$ cat src/rtl/uart_prog_loader.sv
// UART boot loader: receives 8N1 bytes, parses a length-prefixed image of
// little-endian 32-bit words into instruction memory, then releases the core.
module uart_prog_loader #(
    parameter int CLKS_PER_BIT = 868,
    parameter int ADDR_WIDTH   = 12
) (
    input  logic                  clk,
    input  logic                  rst,
    input  logic                  uart_input,
    output logic                  imem_we,
    output logic [ADDR_WIDTH-1:0] imem_addr,
    output logic [31:0]           imem_wdata,
    output logic                  core_rst,
    output logic                  loading,
    output logic                  done,
    output logic                  ferr,
    output logic                  overflow
);

    localparam int              CW        = $clog2(CLKS_PER_BIT);
    localparam logic [CW-1:0]   BIT_LAST  = CW'(CLKS_PER_BIT - 1);
    localparam logic [CW-1:0]   HALF_LAST = CW'(CLKS_PER_BIT / 2 - 1);
    localparam logic [32:0]     CAPACITY  = 33'd1 << ADDR_WIDTH;

    typedef enum logic [2:0] {R_IDLE, R_START, R_DATA, R_STOP, R_BREAK} rx_state_e;
    typedef enum logic [1:0] {L_LEN, L_WORD, L_DONE} ld_state_e;

    logic            sync1_q, sync2_q;
    logic            rx;
    rx_state_e       rx_state_q, rx_state_d;
    logic [CW-1:0]   clk_cnt_q, clk_cnt_d;
    logic [2:0]      bit_idx_q, bit_idx_d;
    logic [7:0]      shift_q, shift_d;
    logic            byte_valid, frame_err;

    ld_state_e              ld_state_q, ld_state_d;
    logic [1:0]             byte_cnt_q, byte_cnt_d;
    logic [31:0]            len_q, len_d;
    logic [31:0]            asm_q, asm_d;
    logic [31:0]            word_idx_q, word_idx_d;
    logic [31:0]            word_full;
    logic                   loading_q, loading_d;
    logic                   ferr_q, ferr_d;
    logic                   overflow_q, overflow_d;
    logic                   we_q, we_d;
    logic [ADDR_WIDTH-1:0]  addr_q, addr_d;
    logic [31:0]            wdata_q, wdata_d;

    // State registers for synchroniser, receiver and loader.
    always_ff @(posedge clk) begin
        if (rst) begin
            sync1_q    <= 1'b1;
            sync2_q    <= 1'b1;
            rx_state_q <= R_IDLE;
            clk_cnt_q  <= '0;
            bit_idx_q  <= '0;
            shift_q    <= '0;
            ld_state_q <= L_LEN;
            byte_cnt_q <= '0;
            len_q      <= '0;
            asm_q      <= '0;
            word_idx_q <= '0;
            loading_q  <= 1'b0;
            ferr_q     <= 1'b0;
            overflow_q <= 1'b0;
            we_q       <= 1'b0;
            addr_q     <= '0;
            wdata_q    <= '0;
        end else begin
            sync1_q    <= uart_input;
            sync2_q    <= sync1_q;
            rx_state_q <= rx_state_d;
            clk_cnt_q  <= clk_cnt_d;
            bit_idx_q  <= bit_idx_d;
            shift_q    <= shift_d;
            ld_state_q <= ld_state_d;
            byte_cnt_q <= byte_cnt_d;
            len_q      <= len_d;
            asm_q      <= asm_d;
            word_idx_q <= word_idx_d;
            loading_q  <= loading_d;
            ferr_q     <= ferr_d;
            overflow_q <= overflow_d;
            we_q       <= we_d;
            addr_q     <= addr_d;
            wdata_q    <= wdata_d;
        end
    end

    assign rx = sync2_q;

    always_comb begin
        rx_state_d = rx_state_q;
        clk_cnt_d  = clk_cnt_q;
        bit_idx_d  = bit_idx_q;
        shift_d    = shift_q;
        case (rx_state_q)
            R_IDLE: begin
                clk_cnt_d = '0;
                if (!rx) rx_state_d = R_START;
            end
            R_START: begin
                if (clk_cnt_q == HALF_LAST) begin
                    clk_cnt_d  = '0;
                    bit_idx_d  = '0;
                    rx_state_d = rx ? R_IDLE : R_DATA;
                end else begin
                    clk_cnt_d = clk_cnt_q + 1'b1;
                end
            end
            R_DATA: begin
                if (clk_cnt_q == BIT_LAST) begin
                    clk_cnt_d = '0;
                    shift_d   = {rx, shift_q[7:1]};
                    bit_idx_d = bit_idx_q + 1'b1;
                    if (bit_idx_q == 3'd7) rx_state_d = R_STOP;
                end else begin
                    clk_cnt_d = clk_cnt_q + 1'b1;
                end
            end
            R_STOP: begin
                if (clk_cnt_q == BIT_LAST) begin
                    clk_cnt_d  = '0;
                    rx_state_d = rx ? R_IDLE : R_BREAK;
                end else begin
                    clk_cnt_d = clk_cnt_q + 1'b1;
                end
            end
            R_BREAK: begin
                // Line held low through the stop bit: wait for idle before hunting a new start.
                if (rx) rx_state_d = R_IDLE;
            end
            default: rx_state_d = R_IDLE;
        endcase
    end

    always_comb begin
        byte_valid = (rx_state_q == R_STOP) && (clk_cnt_q == BIT_LAST) && rx;
        frame_err  = (rx_state_q == R_STOP) && (clk_cnt_q == BIT_LAST) && !rx;
    end

    // Bytes arrive LSB first, so shifting in from the top builds a little-endian word.
    assign word_full = {shift_q, asm_q[31:8]};

    always_comb begin
        ld_state_d = ld_state_q;
        byte_cnt_d = byte_cnt_q;
        len_d      = len_q;
        asm_d      = asm_q;
        word_idx_d = word_idx_q;
        loading_d  = loading_q;
        ferr_d     = ferr_q | frame_err;
        overflow_d = overflow_q;
        we_d       = 1'b0;
        addr_d     = addr_q;
        wdata_d    = wdata_q;
        case (ld_state_q)
            L_LEN: begin
                if (byte_valid) begin
                    loading_d  = 1'b1;
                    asm_d      = word_full;
                    byte_cnt_d = byte_cnt_q + 1'b1;
                    if (byte_cnt_q == 2'd3) begin
                        len_d      = word_full;
                        word_idx_d = '0;
                        if ({1'b0, word_full} > CAPACITY) overflow_d = 1'b1;
                        if (word_full == 32'd0) begin
                            ld_state_d = L_DONE;
                            loading_d  = 1'b0;
                        end else begin
                            ld_state_d = L_WORD;
                        end
                    end
                end
            end
            L_WORD: begin
                if (byte_valid) begin
                    asm_d      = word_full;
                    byte_cnt_d = byte_cnt_q + 1'b1;
                    if (byte_cnt_q == 2'd3) begin
                        // Words beyond memory capacity are consumed without a strobe.
                        if ({1'b0, word_idx_q} < CAPACITY) begin
                            we_d    = 1'b1;
                            addr_d  = word_idx_q[ADDR_WIDTH-1:0];
                            wdata_d = word_full;
                        end
                        word_idx_d = word_idx_q + 32'd1;
                        if (word_idx_q + 32'd1 == len_q) begin
                            ld_state_d = L_DONE;
                            loading_d  = 1'b0;
                        end
                    end
                end
            end
            L_DONE: ;
            default: ld_state_d = L_LEN;
        endcase
    end

    always_comb begin
        imem_we    = we_q;
        imem_addr  = addr_q;
        imem_wdata = wdata_q;
        done       = (ld_state_q == L_DONE);
        core_rst   = (ld_state_q != L_DONE);
        loading    = loading_q;
        ferr       = ferr_q;
        overflow   = overflow_q;
    end

endmodule

$ cat config.mk
export PLATFORM = asap7
export DESIGN_NAME = uart_prog_loader
export DESIGN_NICKNAME = d
export VERILOG_FILES = /design/src/rtl/uart_prog_loader.sv
export SDC_FILE = /design/constraint.sdc
export NUM_CORES = 1
export LEC_CHECK = 0
export BUFFER_PORTS_ARGS = -buffer_cell BUFx4_ASAP7_75t_R
export CORE_MARGIN = 1.2
export CORE_UTILIZATION = 40
export CORNER = BC
export DETAILED_ROUTE_END_ITERATION = 8
export GPL_TIMING_DRIVEN = 0
export MAX_ROUTING_LAYER = M5
export SYNTH_ARGS = -nofsm -noshare
export SYNTH_HDL_FRONTEND = slang
export SYNTH_SLANG_ARGS = --single-unit
$ cat constraint.sdc
# times in ps, capacitances in fF
create_clock -name clk -period 357 [get_ports clk]
set_input_delay 0 -clock clk [delete_from_list [all_inputs] [get_ports clk]]
set_output_delay 0 -clock clk [all_outputs]
set_load 2 [all_outputs]
# ---- Word level (Yosys, flattened, before mapping)
# Index checks and enable logic that the tools add are counted.
dict set report word_totals {
  out_inout_bits 50
  romBits 0
  latchBits 0
  ram_bits 0
  memories 0
  reg_bits 174
}
dict set report op_classes {
  n_addsub 4
  n_shift 0
  reduce_logical 23
  mux 35
  bitwise 5
  n_lt_le_gt_ge 2
  n_mul 0
  eq_ne 23
  div_mod_pow 0
}
# cell n
set ops {}
lappend ops {{$mux W32} 4}
lappend ops {{$pmux W32 S2} 1}
lappend ops {{$add A32 B1 Y32 const B} 1}
lappend ops {{$eq A32 B32 Y1} 1}
lappend ops {{$gt A32 B13 Y1 const B} 1}
lappend ops {{$logic_not A32 Y1} 1}
lappend ops {{$lt A32 B13 Y1 const B} 1}
lappend ops {{$pmux W10 S3} 1}
lappend ops {{$mux W3} 9}
lappend ops {{$ne A2 B2 Y1 const B} 12}
lappend ops {{$mux W10} 2}
lappend ops {{$pmux W3 S5} 1}
lappend ops {{$mux W2} 7}
lappend ops {{$reduce_and A6 Y1} 2}
lappend ops {{$add A10 B1 Y10 const B} 1}
lappend ops {{$eq A10 B10 Y1 const B} 1}
lappend ops {{$eq A10 B9 Y1 const B} 1}
lappend ops {{$reduce_and A5 Y1} 2}
lappend ops {{$reduce_and A4 Y1} 2}
lappend ops {{$mux W1} 7}
lappend ops {{$eq A3 B2 Y1 const B} 2}
lappend ops {{$eq A3 B3 Y1 const B} 2}
lappend ops {{$pmux W2 S3} 1}
lappend ops {{$pmux W3 S2} 1}
lappend ops {{18 further kinds} 28}

# ---- Logic depth before layout (Yosys ltp)
# Gate-level depths: netlist (run 1).
dict set report depth {
  depth_word 6
  mapped_depth 12
  ltp_nobuf 8
}

# ---- Worst setup path before layout (run 1)
# No wires, ideal clock.
dict set report synth_timing {
  kind {reg2reg}
  startpoint {reg word_idx_q[2]}
  endpoint {reg ld_state_q[0]}
  setup_slack_ps 54.3
  setup_time_ps 10.1
  stages_incl_launch_ff 11
  arrival_ps 292.6
  synth_period_minus_slack_ps 302.7
  cell_sequence {DFFHQNx1 -> BUFx6f -> OR4x1 -> BUFx6f -> NOR3x1 -> AND4x1 -> XNOR2x2 -> OR5x1 -> OR5x1 -> OA21x2 -> OA211x2}
}
dict set report synth_via {
  elab_chain_len 4
}
# element line
set synth_lines {}
lappend synth_lines {{start, declared} 40} ;# logic [31:0] word_idx_q, word_idx_d;
lappend synth_lines {{start signal, assigned} 80} ;# word_idx_q <= word_idx_d;
lappend synth_lines {{$add A32 B1 Y32} 188} ;# if (word_idx_q + 32'd1 == len_q) begin
lappend synth_lines {{$eq A32 B32 Y1} 188}
lappend synth_lines {{$ne A2 B2 Y1 (no line)} n/a}
lappend synth_lines {{$reduce_and A6 Y1 (no line)} n/a}
lappend synth_lines {{end signal, assigned} 76} ;# ld_state_q <= ld_state_d;
lappend synth_lines {{end, declared} 36} ;# ld_state_e ld_state_q, ld_state_d;
# Every way passes these cells.
# A chain may end at the register's enable or synchronous reset.

# ---- Worst setup path after layout (run 1)
dict set report layout_timing {
  startpoint {reg word_idx_q[3]}
  endpoint {reg ld_state_q[1]}
}
# Same word-level chain as after synthesis.

==> flow_summary_export.csv, run 1 <==
group,metric,value,unit
setup_path,rr_worst_depth,9,
setup_path,path_cells,"OR4x1, BUFx6f, NOR3x1, AND4x1, XNOR2x2, OR5x1, OR5x1, OR3x1, AOI21x1",
floorplan,start_util,40.81,%
final_layout,n_antenna_cell,0,
clock_tree,clkTransAtPathRegs,15,ps
clock_tree,clock-sinks,166,
floorplan,die_h,19.94,um
clock_tree,numCtsBuffers,17,
final_layout,final_layout_size_suffix_gt1_share,35.96,%
floorplan,rows,64,
placement,gp_congestion,0.6179,
sta,slew_viol_final,0,
clock_tree,cts-root-buf,"BUFx4",
global_routing,grt_pass1_wl,4275,um
setup_path,endpoint_kind,"register",
pwr,power.density,10160,mW/mm2
route,viasPerCell,7.473,
route,wl,2795,um
global_routing,grt_overflow,0,
setup_path,max_stage_delay,53,ps
pwr,p_total,0.001405,W
yosys,yosysMostFrequentCell,"DFFHQNx1",
yosys,synth_cell_types,35,
yosys,syn-num-nets,965,
sta,hold_viol_final,0,
clock_tree,cts_setup_buffers,0,
pwr,p_sw_share,26.69,%
final_layout,multi_input_area,63.25,um2
pwr,p_switching,0.0003750,W
setup_path,slowest_stage,"DFFHQNx1",
flow_run,maxCapViolCount,0,
pwr,intPower,0.001030,W
clock_tree,clock_latency,65,ps
setup_path,timing.rr.start,"word_idx_q[3]",
setup_path,worst-setup-path-type,"register to register",
pwr,p_leak,99.25,nW
route,ant_nets,0,
pwr,comb_power_share,3.4,%
global_routing,grt_use_total,11.28,%
pwr,power.share.clock,46.5,%
yosys,netlist_area,123.0,um2
worst_hold_path,worstHoldStart,"rst",
clock_tree,cts_tree,"built",
yosys,ys_seq_elements,166,
final_layout,fillers,1533,
final_layout,area_delta_synth_final,12.40,%
setup_path,reg2reg_slack,25,ps
run_status,status,"finished clean",
pwr,p_seq_share,50.1,%
route,vias,8833,
worst_hold_path,hold_end,"word_idx_q[9]",
sta,relSlewSlack,77.59,%
sta,rsz0062_at_grt,"false",
clock_tree,cts_htree_levels,4,
setup_path,critPathLaunchType,"register",
route,drc,0,
yosys,async_flop_share,0,%
global_routing,grt_start_max_net_pins,19,
setup_path,cp.required,407,ps
sta,worst_slack,24.53,ps
floorplan,core,301.4,um2
floorplan,ios,53,
worst_hold_path,holdPathStages,5,
sta,setup_tns,0,ps
setup_path,cp_top_family,"simple AND/OR/NAND/NOR gates",
yosys,syn_inst,962,
route,drt_iter0_markers,220,
yosys,synth_commonest_cells,"166 x DFFHQNx1, 134 x NAND2x1, 129 x INVx1",
sta,finalCritPeriodShare,93.13,%
setup_path,path_buf_inv,1,
yosys,yosysSeqAreaShare,39.35,%
placement,portBuffers,51,
route,drt_first_pass_iters,4,
final_layout,final-seq-area,48.41,um2
global_routing,first_global_vias,7920,
placement,place_ws,31.51,ps
sta,min_period,332.5,ps
sta,setup_viol,0,
pwr,peakVddDrop,0.003683,V
yosys,synth_top_area_share,39.35,%
yosys,synth.avg_cell_area,0.1279,um2
worst_hold_path,min_path_type,"primary input to register",
yosys,yosysWarnings,1,
setup_path,critical_path_peak_fanout,9,
floorplan,die_area,397.4,um2
placement,dp_hpwl,2088,um
floorplan,fp.dieW,19.94,um
sta,max_freq,3.008,GHz
route,wl_per_cell,2.365,um
setup_path,arrival,383,ps
sta,clock_skew,5.426,ps
sta,worstMarginPinSlew,71.73,ps
setup_path,rr_endpoint,"ld_state_q[1]",
yosys,yosysTopAreaCell,"DFFHQNx1",
setup_path,cp_common_cell,"OR5x1",
clock_tree,clockBufferDepth,2,
yosys,synthTopCellsByArea,"DFFHQNx1 39%, OA211x2 11%, NAND2x1 9.5%",
yosys,synthFlopType,"DFFHQNx1",
final_layout,final_nets,1045,
[routing by layer]
metal / routed length [um] / part of all wire (%) / up-vias / GRT usage, %
M7: 0 / 0 / - / -
M6: 0 / 0 / 0 / -
M5: 54 / 1.9 / 0 / 1.975
M4: 167 / 6.0 / 54 / 1.646
M3: 1317 / 47 / 430 / 16.80
M2: 1256 / 45 / 4879 / 21.72
M1: - / - / 3470 / -
[cells by family (layout without fill, tap and decap cells)]
kind of cell / after synthesis / count (layout) / synth area share [%]
simple gates: 336 / 336 / 25.55
compound gates: 226 / 226 / 21.55
buf+inv: 201 / 293 / 9.233
flops: 166 / 166 / 39.35
xor+xnor: 33 / 33 / 4.314
[final cells by class]
type	count	area share [%]
Buffer	72	4.134
Sequential cell	166	35.01
Tap cell	128	2.700
Clock buffer	17	2.436
Clock inverter	14	1.603
Multi-Input combinational cell	595	45.75
Timing Repair Buffer	61	4.292
Inverter	129	4.081
[worst reg2reg max path, stage by stage, from the launching register on]
cell	delay [ps]
DFFHQNx1	53
OR4x1	34
BUFx6f	17
NOR3x1	32
AND4x1	46
XNOR2x2	32
OR5x1	31
OR5x1	39
OR3x1	26
AOI21x1	9
[cell usage in the layout, fill, tap and decap left out, types with 23 or more instances in the layout]
master and instances:
INVx1 129, BUFx2 70, NAND2x1 134, XNOR2x2 23
NOR2x1 27, OA211x2 115, OA21x2 31, AO21x1 23
BUFx4 52, DFFHQNx1 166, OR3x1 34, AND3x1 33
OR4x1 25
[per-stage QoR]
| stage | instances | hold slack [ps] | utilization, % | cell area (um2) |
|---|---|---|---|---|
| after floorplan | 962 | 4.551 | - | 123.0 |
| after global placement | 1141 | 21.77 | 43.78 | 131.9 |
| after detailed placement | 1141 | 21.96 | 43.78 | 131.9 |
| after CTS | 1182 | 5.146 | 45.87 | 138.3 |
| after global routing | 1182 | 7.015 | 45.87 | 138.3 |
| final | 1182 | 8.873 | 45.87 | 138.3 |
[state kept, by name (all words and copies together) (netlist names), 3 cells and up]
signal / cells
imem_addr: 12
shift_q: 8
imem_wdata: 32
clk_cnt_q: 10
bit_idx_q: 3
rx_state_q: 3
asm_q: 24
word_idx_q: 32
len_q: 32
[power groups by stage]
| stage | clock [W] | combinational (W) | sequential [W] |
|---|---|---|---|
| 6_report | 0.000653 | 0.0000474 | 0.000704 |
| 5_1_grt | 0.000677 | 0.0000497 | 0.000704 |
| 3_3_place_gp | 0 | 0.0000439 | 0.000729 |
| 3_5_place_dp | 0 | 0.0000440 | 0.000729 |
| 2_1_floorplan | 0 | 0.0000368 | 0.000729 |
| 4_1_cts | 0.000659 | 0.0000475 | 0.000705 |
[worst max-delay path by stage]
stage | from | to | slack, ps | cells past startpoint
3_3_place_gp | word_idx_q[0] | ld_state_q[0] | 30 | 10
2_1_floorplan | word_idx_q[2] | ld_state_q[0] | 54 | 10
5_1_grt | word_idx_q[3] | ld_state_q[1] | 18 | 9
6_report | word_idx_q[3] | ld_state_q[1] | 25 | 9
3_5_place_dp | word_idx_q[3] | ld_state_q[0] | 32 | 9
4_1_cts | word_idx_q[3] | ld_state_q[1] | 31 | 9
[what timing repair did]
action / in CTS / in global routing
hold endpoints to repair: 23 / 0
hold buffers: 10 / 0
gates resized for setup: 0 / 0
No activity file was read; power rests on OpenSTA's default activity.
==> run 2: changes to the inputs <==
--- a/config.mk
+++ b/config.mk
@@ -7,7 +7,7 @@
 export LEC_CHECK = 0
 export BUFFER_PORTS_ARGS = -buffer_cell BUFx4_ASAP7_75t_R
 export CORE_MARGIN = 1.2
-export CORE_UTILIZATION = 40
+export CORE_UTILIZATION = 35
 export CORNER = BC
 export DETAILED_ROUTE_END_ITERATION = 8
 export GPL_TIMING_DRIVEN = 0
==> run 2 against run 1 <==
Effect of this change: die area grew 13%; clock skew about the same; sequential power hardly changed; combinational power shrank 2%; sequential share of layout area fell by 0.21 points; count of clock-buffer cells in the layout grew 10; largest power group is now the clock network.
==> flow_summary_export.csv, run 2 (synthesized netlist as in run 1, its figures left out) <==
group,metric,value,unit
final_layout,final_util,40.54,%
route,drt_first_pass_iters,4,
final_layout,n_antenna_cell,0,
setup_path,rr_worst_depth,10,
global_routing,grt_pass1_wl,4280,um
clock_tree,cts_setup_buffers,0,
placement,portBuffers,51,
clock_tree,clockBufferDepth,2,
placement,place_ws,30.12,ps
floorplan,die_area,447.2,um2
pwr,power.density,10700,mW/mm2
sta,setup_viol,0,
sta,hold_viol_final,0,
setup_path,slowest_stage,"AND4x1",
sta,rsz0062_at_grt,"false",
route,vias,8841,
setup_path,endpoint_kind,"register",
final_layout,final_layout_size_suffix_gt1_share,35.90,%
final_layout,final_cells,1189,
setup_path,cp.required,409,ps
clock_tree,clock-sinks,166,
clock_tree,numCtsBuffers,17,
route,wl_per_cell,2.377,um
sta,slew_viol_final,0,
setup_path,max_stage_delay,45,ps
route,ant_nets,0,
floorplan,die_h,21.15,um
final_layout,mostFrequentLayoutCell,"DFFHQNx1",
placement,gp_congestion,0.6053,
sta,setup_tns,0,ps
pwr,p_leak,100.0,nW
clock_tree,cts_tree,"built",
clock_tree,cts-root-buf,"BUFx4",
setup_path,cp_common_cell,"OR5x1",
sta,hold_slack,3.036,ps
setup_path,path_cells,"BUFx4f, OR4x1, BUFx6f, NOR3x1, AND4x1, XNOR2x2, OR5x1, OR5x1, OR3x1, AOI21x1",
setup_path,rr_endpoint,"ld_state_q[1]",
floorplan,core,343.0,um2
placement,dp_hpwl,2103,um
placement,dp_cells,1149,
floorplan,start_util,35.86,%
pwr,peakVddDrop,0.004135,V
sta,max_freq,2.995,GHz
worst_hold_path,worstHoldStart,"uart_input",
run_status,status,"finished clean",
route,viasPerCell,7.436,
floorplan,ios,53,
worst_hold_path,holdPathStages,6,
route,wl,2826,um
sta,relSlewSlack,77.96,%
clock_tree,clkTransAtPathRegs,14,ps
worst_hold_path,min_path_type,"primary input to register",
global_routing,first_global_vias,7742,
global_routing,grt_overflow,0,
setup_path,critPathLaunchType,"register",
final_layout,final_nets,1043,
sta,worst_slack,23.10,ps
sta,clock_skew,5.432,ps
setup_path,critical_path_peak_fanout,10,
clock_tree,clock_latency,66,ps
sta,finalCritPeriodShare,93.53,%
sta,worstMarginPinSlew,70.54,ps
final_layout,final_cell_mix,"166 x DFFHQNx1, 134 x NAND2x1, 129 x INVx1",
route,drc,0,
flow_run,maxCapViolCount,0,
global_routing,grt_start_max_net_pins,17,
sta,min_period,333.9,ps
clock_tree,cts_htree_levels,4,
route,drt_iter0_markers,218,
setup_path,timing.rr.start,"word_idx_q[0]",
floorplan,fp.dieW,21.15,um
setup_path,path_buf_inv,2,
floorplan,rows,68,
setup_path,arrival,386,ps
global_routing,grt_use_total,9.801,%
final_layout,area_delta_synth_final,13.06,%
worst_hold_path,hold_end,"sync1_q",
setup_path,worst-setup-path-type,"register to register",
setup_path,reg2reg_slack,23,ps
setup_path,cp_top_family,"simple AND/OR/NAND/NOR gates",
run 2: cell types whose count changed in the layout (fill, tap and decap cells not counted):
cell	change
BUFx24	+2
BUFx4f	+4
INVx5	-2
INVx6	-2
BUFx2	-2
CKINVDCx10	-2
BUFx12	+4
INVx8	-6
CKINVDCx5p33	+1
INVx3	+2
run 2: worst max-delay path by stage:
stage / start / to / slack, ps / cells after the start
final: word_idx_q[0] / ld_state_q[1] / 23 / 10
after global routing: word_idx_q[0] / ld_state_q[1] / 19 / 10
after CTS: word_idx_q[3] / ld_state_q[1] / 28 / 9
after detailed placement: word_idx_q[3] / ld_state_q[0] / 30 / 9
after global placement: word_idx_q[3] / ld_state_q[0] / 30 / 9
after floorplan: word_idx_q[2] / ld_state_q[0] / 54 / 10
run 2: through the flow:
stage | total power [W] | instance area (um2)
2_1_floorplan | 0.0007656 | 123.0
3_3_place_gp | 0.0007729 | 132.2
4_1_cts | 0.001497 | 139.1
3_5_place_dp | 0.0007729 | 132.2
6_report | 0.001488 | 139.1
5_1_grt | 0.001517 | 139.1
run 2: worst min-delay path, cell delays in order:
cell	delay [ps]
BUFx2	10
BUFx2	12
BUFx4	17
BUFx2	12
OR2x2	14
BUFx2	12
run 2: what timing repair did:
item,in CTS,in global routing
hold buffers,8,0
hold endpoints to repair,24,0
resized for setup,0,0
run 2: cell type report:
type,instances,area [um2]
fillers,1636,204.0
multi-input cells,595,63.25
flip-flops and latches,166,48.41
repair buffers,59,5.788
plain buffers,72,5.715
clock buffers,27,5.642
inverters,129,5.642
well taps,136,3.966
clock inverters,5,0.6707
run 2: power by group:
part	internal, W	switching (W)	total [W]
clock	0.000450	0.000287	0.000736
sequential	0.000704	0.00000117	0.000706
combinational	0.0000191	0.0000275	0.0000466
run 2: routing by layer:
metal	part of all wire (%)	vias up	routed length, um	global-route usage [%]
M7	0	-	0	-
M6	0	0	0	-
M5	1.6	0	46	1.573
M4	7.9	40	222	2.130
M3	47	434	1326	14.54
M2	44	4900	1231	18.45
M1	-	3467	-	-
==> run 3: changes to the inputs <==
--- a/config.mk
+++ b/config.mk
@@ -6,6 +6,7 @@
 export NUM_CORES = 1
 export LEC_CHECK = 0
 export BUFFER_PORTS_ARGS = -buffer_cell BUFx4_ASAP7_75t_R
+export CORE_ASPECT_RATIO = 0.5
 export CORE_MARGIN = 1.2
 export CORE_UTILIZATION = 35
 export CORNER = BC
==> run 3 against run 2 <==
Effect of this change: flip-flop and latch count stayed put; largest power group unchanged; first-iteration DRC count grew 23%; cell count fell by 1.3%; sequential power barely moved; clock skew is 5.8 ps higher.
==> flow_summary_export.csv, run 3 (synthesized netlist as in run 1, its figures left out) <==
group,metric,value,unit
setup_path,path_buf_inv,2,
route,drc,0,
run_status,status,"finished clean",
clock_tree,cts-root-buf,"BUFx8",
clock_tree,cts_tree,"built",
route,route.m3.wl,1301,um
placement,gp_congestion,0.6423,
final_layout,area_delta_synth_final,14.31,%
setup_path,crit_path_start,"word_idx_q[0]",
sta,hold_viol_final,0,
sta,slew_viol_final,0,
setup_path,rr_worst_depth,10,
setup_path,critical_path_peak_fanout,10,
clock_tree,cts_setup_buffers,0,
global_routing,first_global_vias,7952,
placement,portBuffers,51,
sta,rsz0062_at_grt,"false",
setup_path,slowest_stage,"AND4x1",
route,wl_per_cell,2.483,um
clock_tree,clockBufferDepth,2,
clock_tree,cts_resized,0,
sta,setup_viol,0,
final_layout,n_antenna_cell,0,
clock_tree,cts_htree_levels,4,
route,wl,2915,um
final_layout,final_nets,1043,
sta,hold_slack,1.817,ps
route,viasPerCell,7.749,
route,vias,9097,
setup_path,cp.required,408,ps
clock_tree,clkTransAtPathRegs,12,ps
pwr,peakVddDrop,0.005088,V
setup_path,worst-setup-path-type,"register to register",
worst_hold_path,min_path_type,"primary input to register",
sta,setup_tns,0,ps
route,wl_m2,1323,um
global_routing,grt_pass1_wl,4397,um
setup_path,reg2reg_slack,25,ps
final_layout,fillers,1639,
floorplan,die_h,15.66,um
global_routing,grt_overflow,0,
final_layout,final_layout_size_suffix_gt1_share,35.90,%
setup_path,arrival,383,ps
route,top_layer,"M5",
route,wl_m4,215,um
global_routing,grt_use_total,10.08,%
clock_tree,clock_latency,66,ps
setup_path,rr_endpoint,"ld_state_q[1]",
route,drt_iter0_markers,268,
sta,min_period,332.3,ps
setup_path,endpoint,"ld_state_q[1]",
route,drt_first_pass_iters,4,
floorplan,ios,53,
sta,worstMarginPinSlew,70.82,ps
final_layout,final_cells,1174,
floorplan,start_util,35.87,%
flow_run,maxCapViolCount,0,
sta,relSlewSlack,77.87,%
setup_path,critPathLaunchType,"register",
final_layout,mostFrequentLayoutCell,"DFFHQNx1",
floorplan,die_area,452.6,um2
floorplan,core,342.9,um2
setup_path,max_stage_delay,44,ps
setup_path,path_cells,"BUFx4f, OR4x1, BUFx6f, NOR3x1, AND4x1, XNOR2x2, OR5x1, OR5x1, OR3x1, AOI21x1",
placement,dp_cells,1134,
setup_path,cp_common_cell,"OR5x1",
worst_hold_path,worstHoldStart,"uart_input",
setup_path,cp.depth,10,
setup_path,cp_top_family,"simple AND/OR/NAND/NOR gates",
clock_tree,numCtsBuffers,17,
floorplan,fp.dieW,28.91,um
sta,clock_skew,11.21,ps
clock_tree,cts_hold_buf,8,
clock_tree,clock-sinks,166,
placement,dp_hpwl,2172,um
pwr,power.density,11500,mW/mm2
setup_path,timing.rr.start,"word_idx_q[0]",
global_routing,grt_start_max_net_pins,17,
final_layout,final_cell_mix,"166 x DFFHQNx1, 134 x NAND2x1, 129 x INVx1",
sta,finalCritPeriodShare,93.07,%
sta,max_freq,3.010,GHz
route,ant_nets,0,
floorplan,rows,48,
pwr,p_leak,101.4,nW
setup_path,endpoint_kind,"register",
[run 3: how the worst min path moves through the flow]
stage                   end  cells after the start  slack (ps)
global placement    sync1_q                      2          22
global route        sync1_q                      6           2
CTS                 sync1_q                      6           4
floorplan           sync1_q                      1           5
detailed placement  sync1_q                      2          22
finish              sync1_q                      6           2
[run 3: routing by layer]
| layer | vias up | track usage (%) |
|---|---|---|
| M7 | - | - |
| M6 | 0 | - |
| M5 | 0 | 1.927 |
| M4 | 74 | 2.329 |
| M3 | 491 | 14.01 |
| M2 | 5064 | 19.65 |
| M1 | 3468 | - |
[run 3: metrics by stage]
step                setup slack [ps]  util, %  total power, W  instance area [um2]
floorplan                      54.32        -       0.0007656                123.0
global placement               28.82    38.42       0.0007722                131.7
detailed placement             29.51    38.42       0.0007727                131.7
CTS                            29.67    41.00        0.001621                140.6
global route                   18.11    41.00        0.001650                140.6
finish                         24.73    41.00        0.001617                140.6
[run 3: cell type report]
type	instances	area (um2)	area share, %
plain buffers	72	5.715	4.065
clock buffers	20	6.007	4.272
clock inverters	12	2.274	1.618
inverters	129	5.642	4.013
multi-input cells	595	63.25	44.98
flip-flops and latches	166	48.41	34.43
well taps	121	3.528	2.509
repair buffers	59	5.788	4.117
[run 3: where the power goes]
part,total (W),internal [W],switching (W)
combinational,0.0000465,0.0000191,0.0000274
clock,0.000863,0.000513,0.000350
sequential,0.000707,0.000706,0.00000124
[run 3: worst register-to-register path: stages, from the launching register on]
cell	delay (ps)
DFFHQNx1	36
BUFx4f	20
OR4x1	32
BUFx6f	18
NOR3x1	31
AND4x1	46
XNOR2x2	33
OR5x1	30
OR5x1	39
OR3x1	26
AOI21x1	9
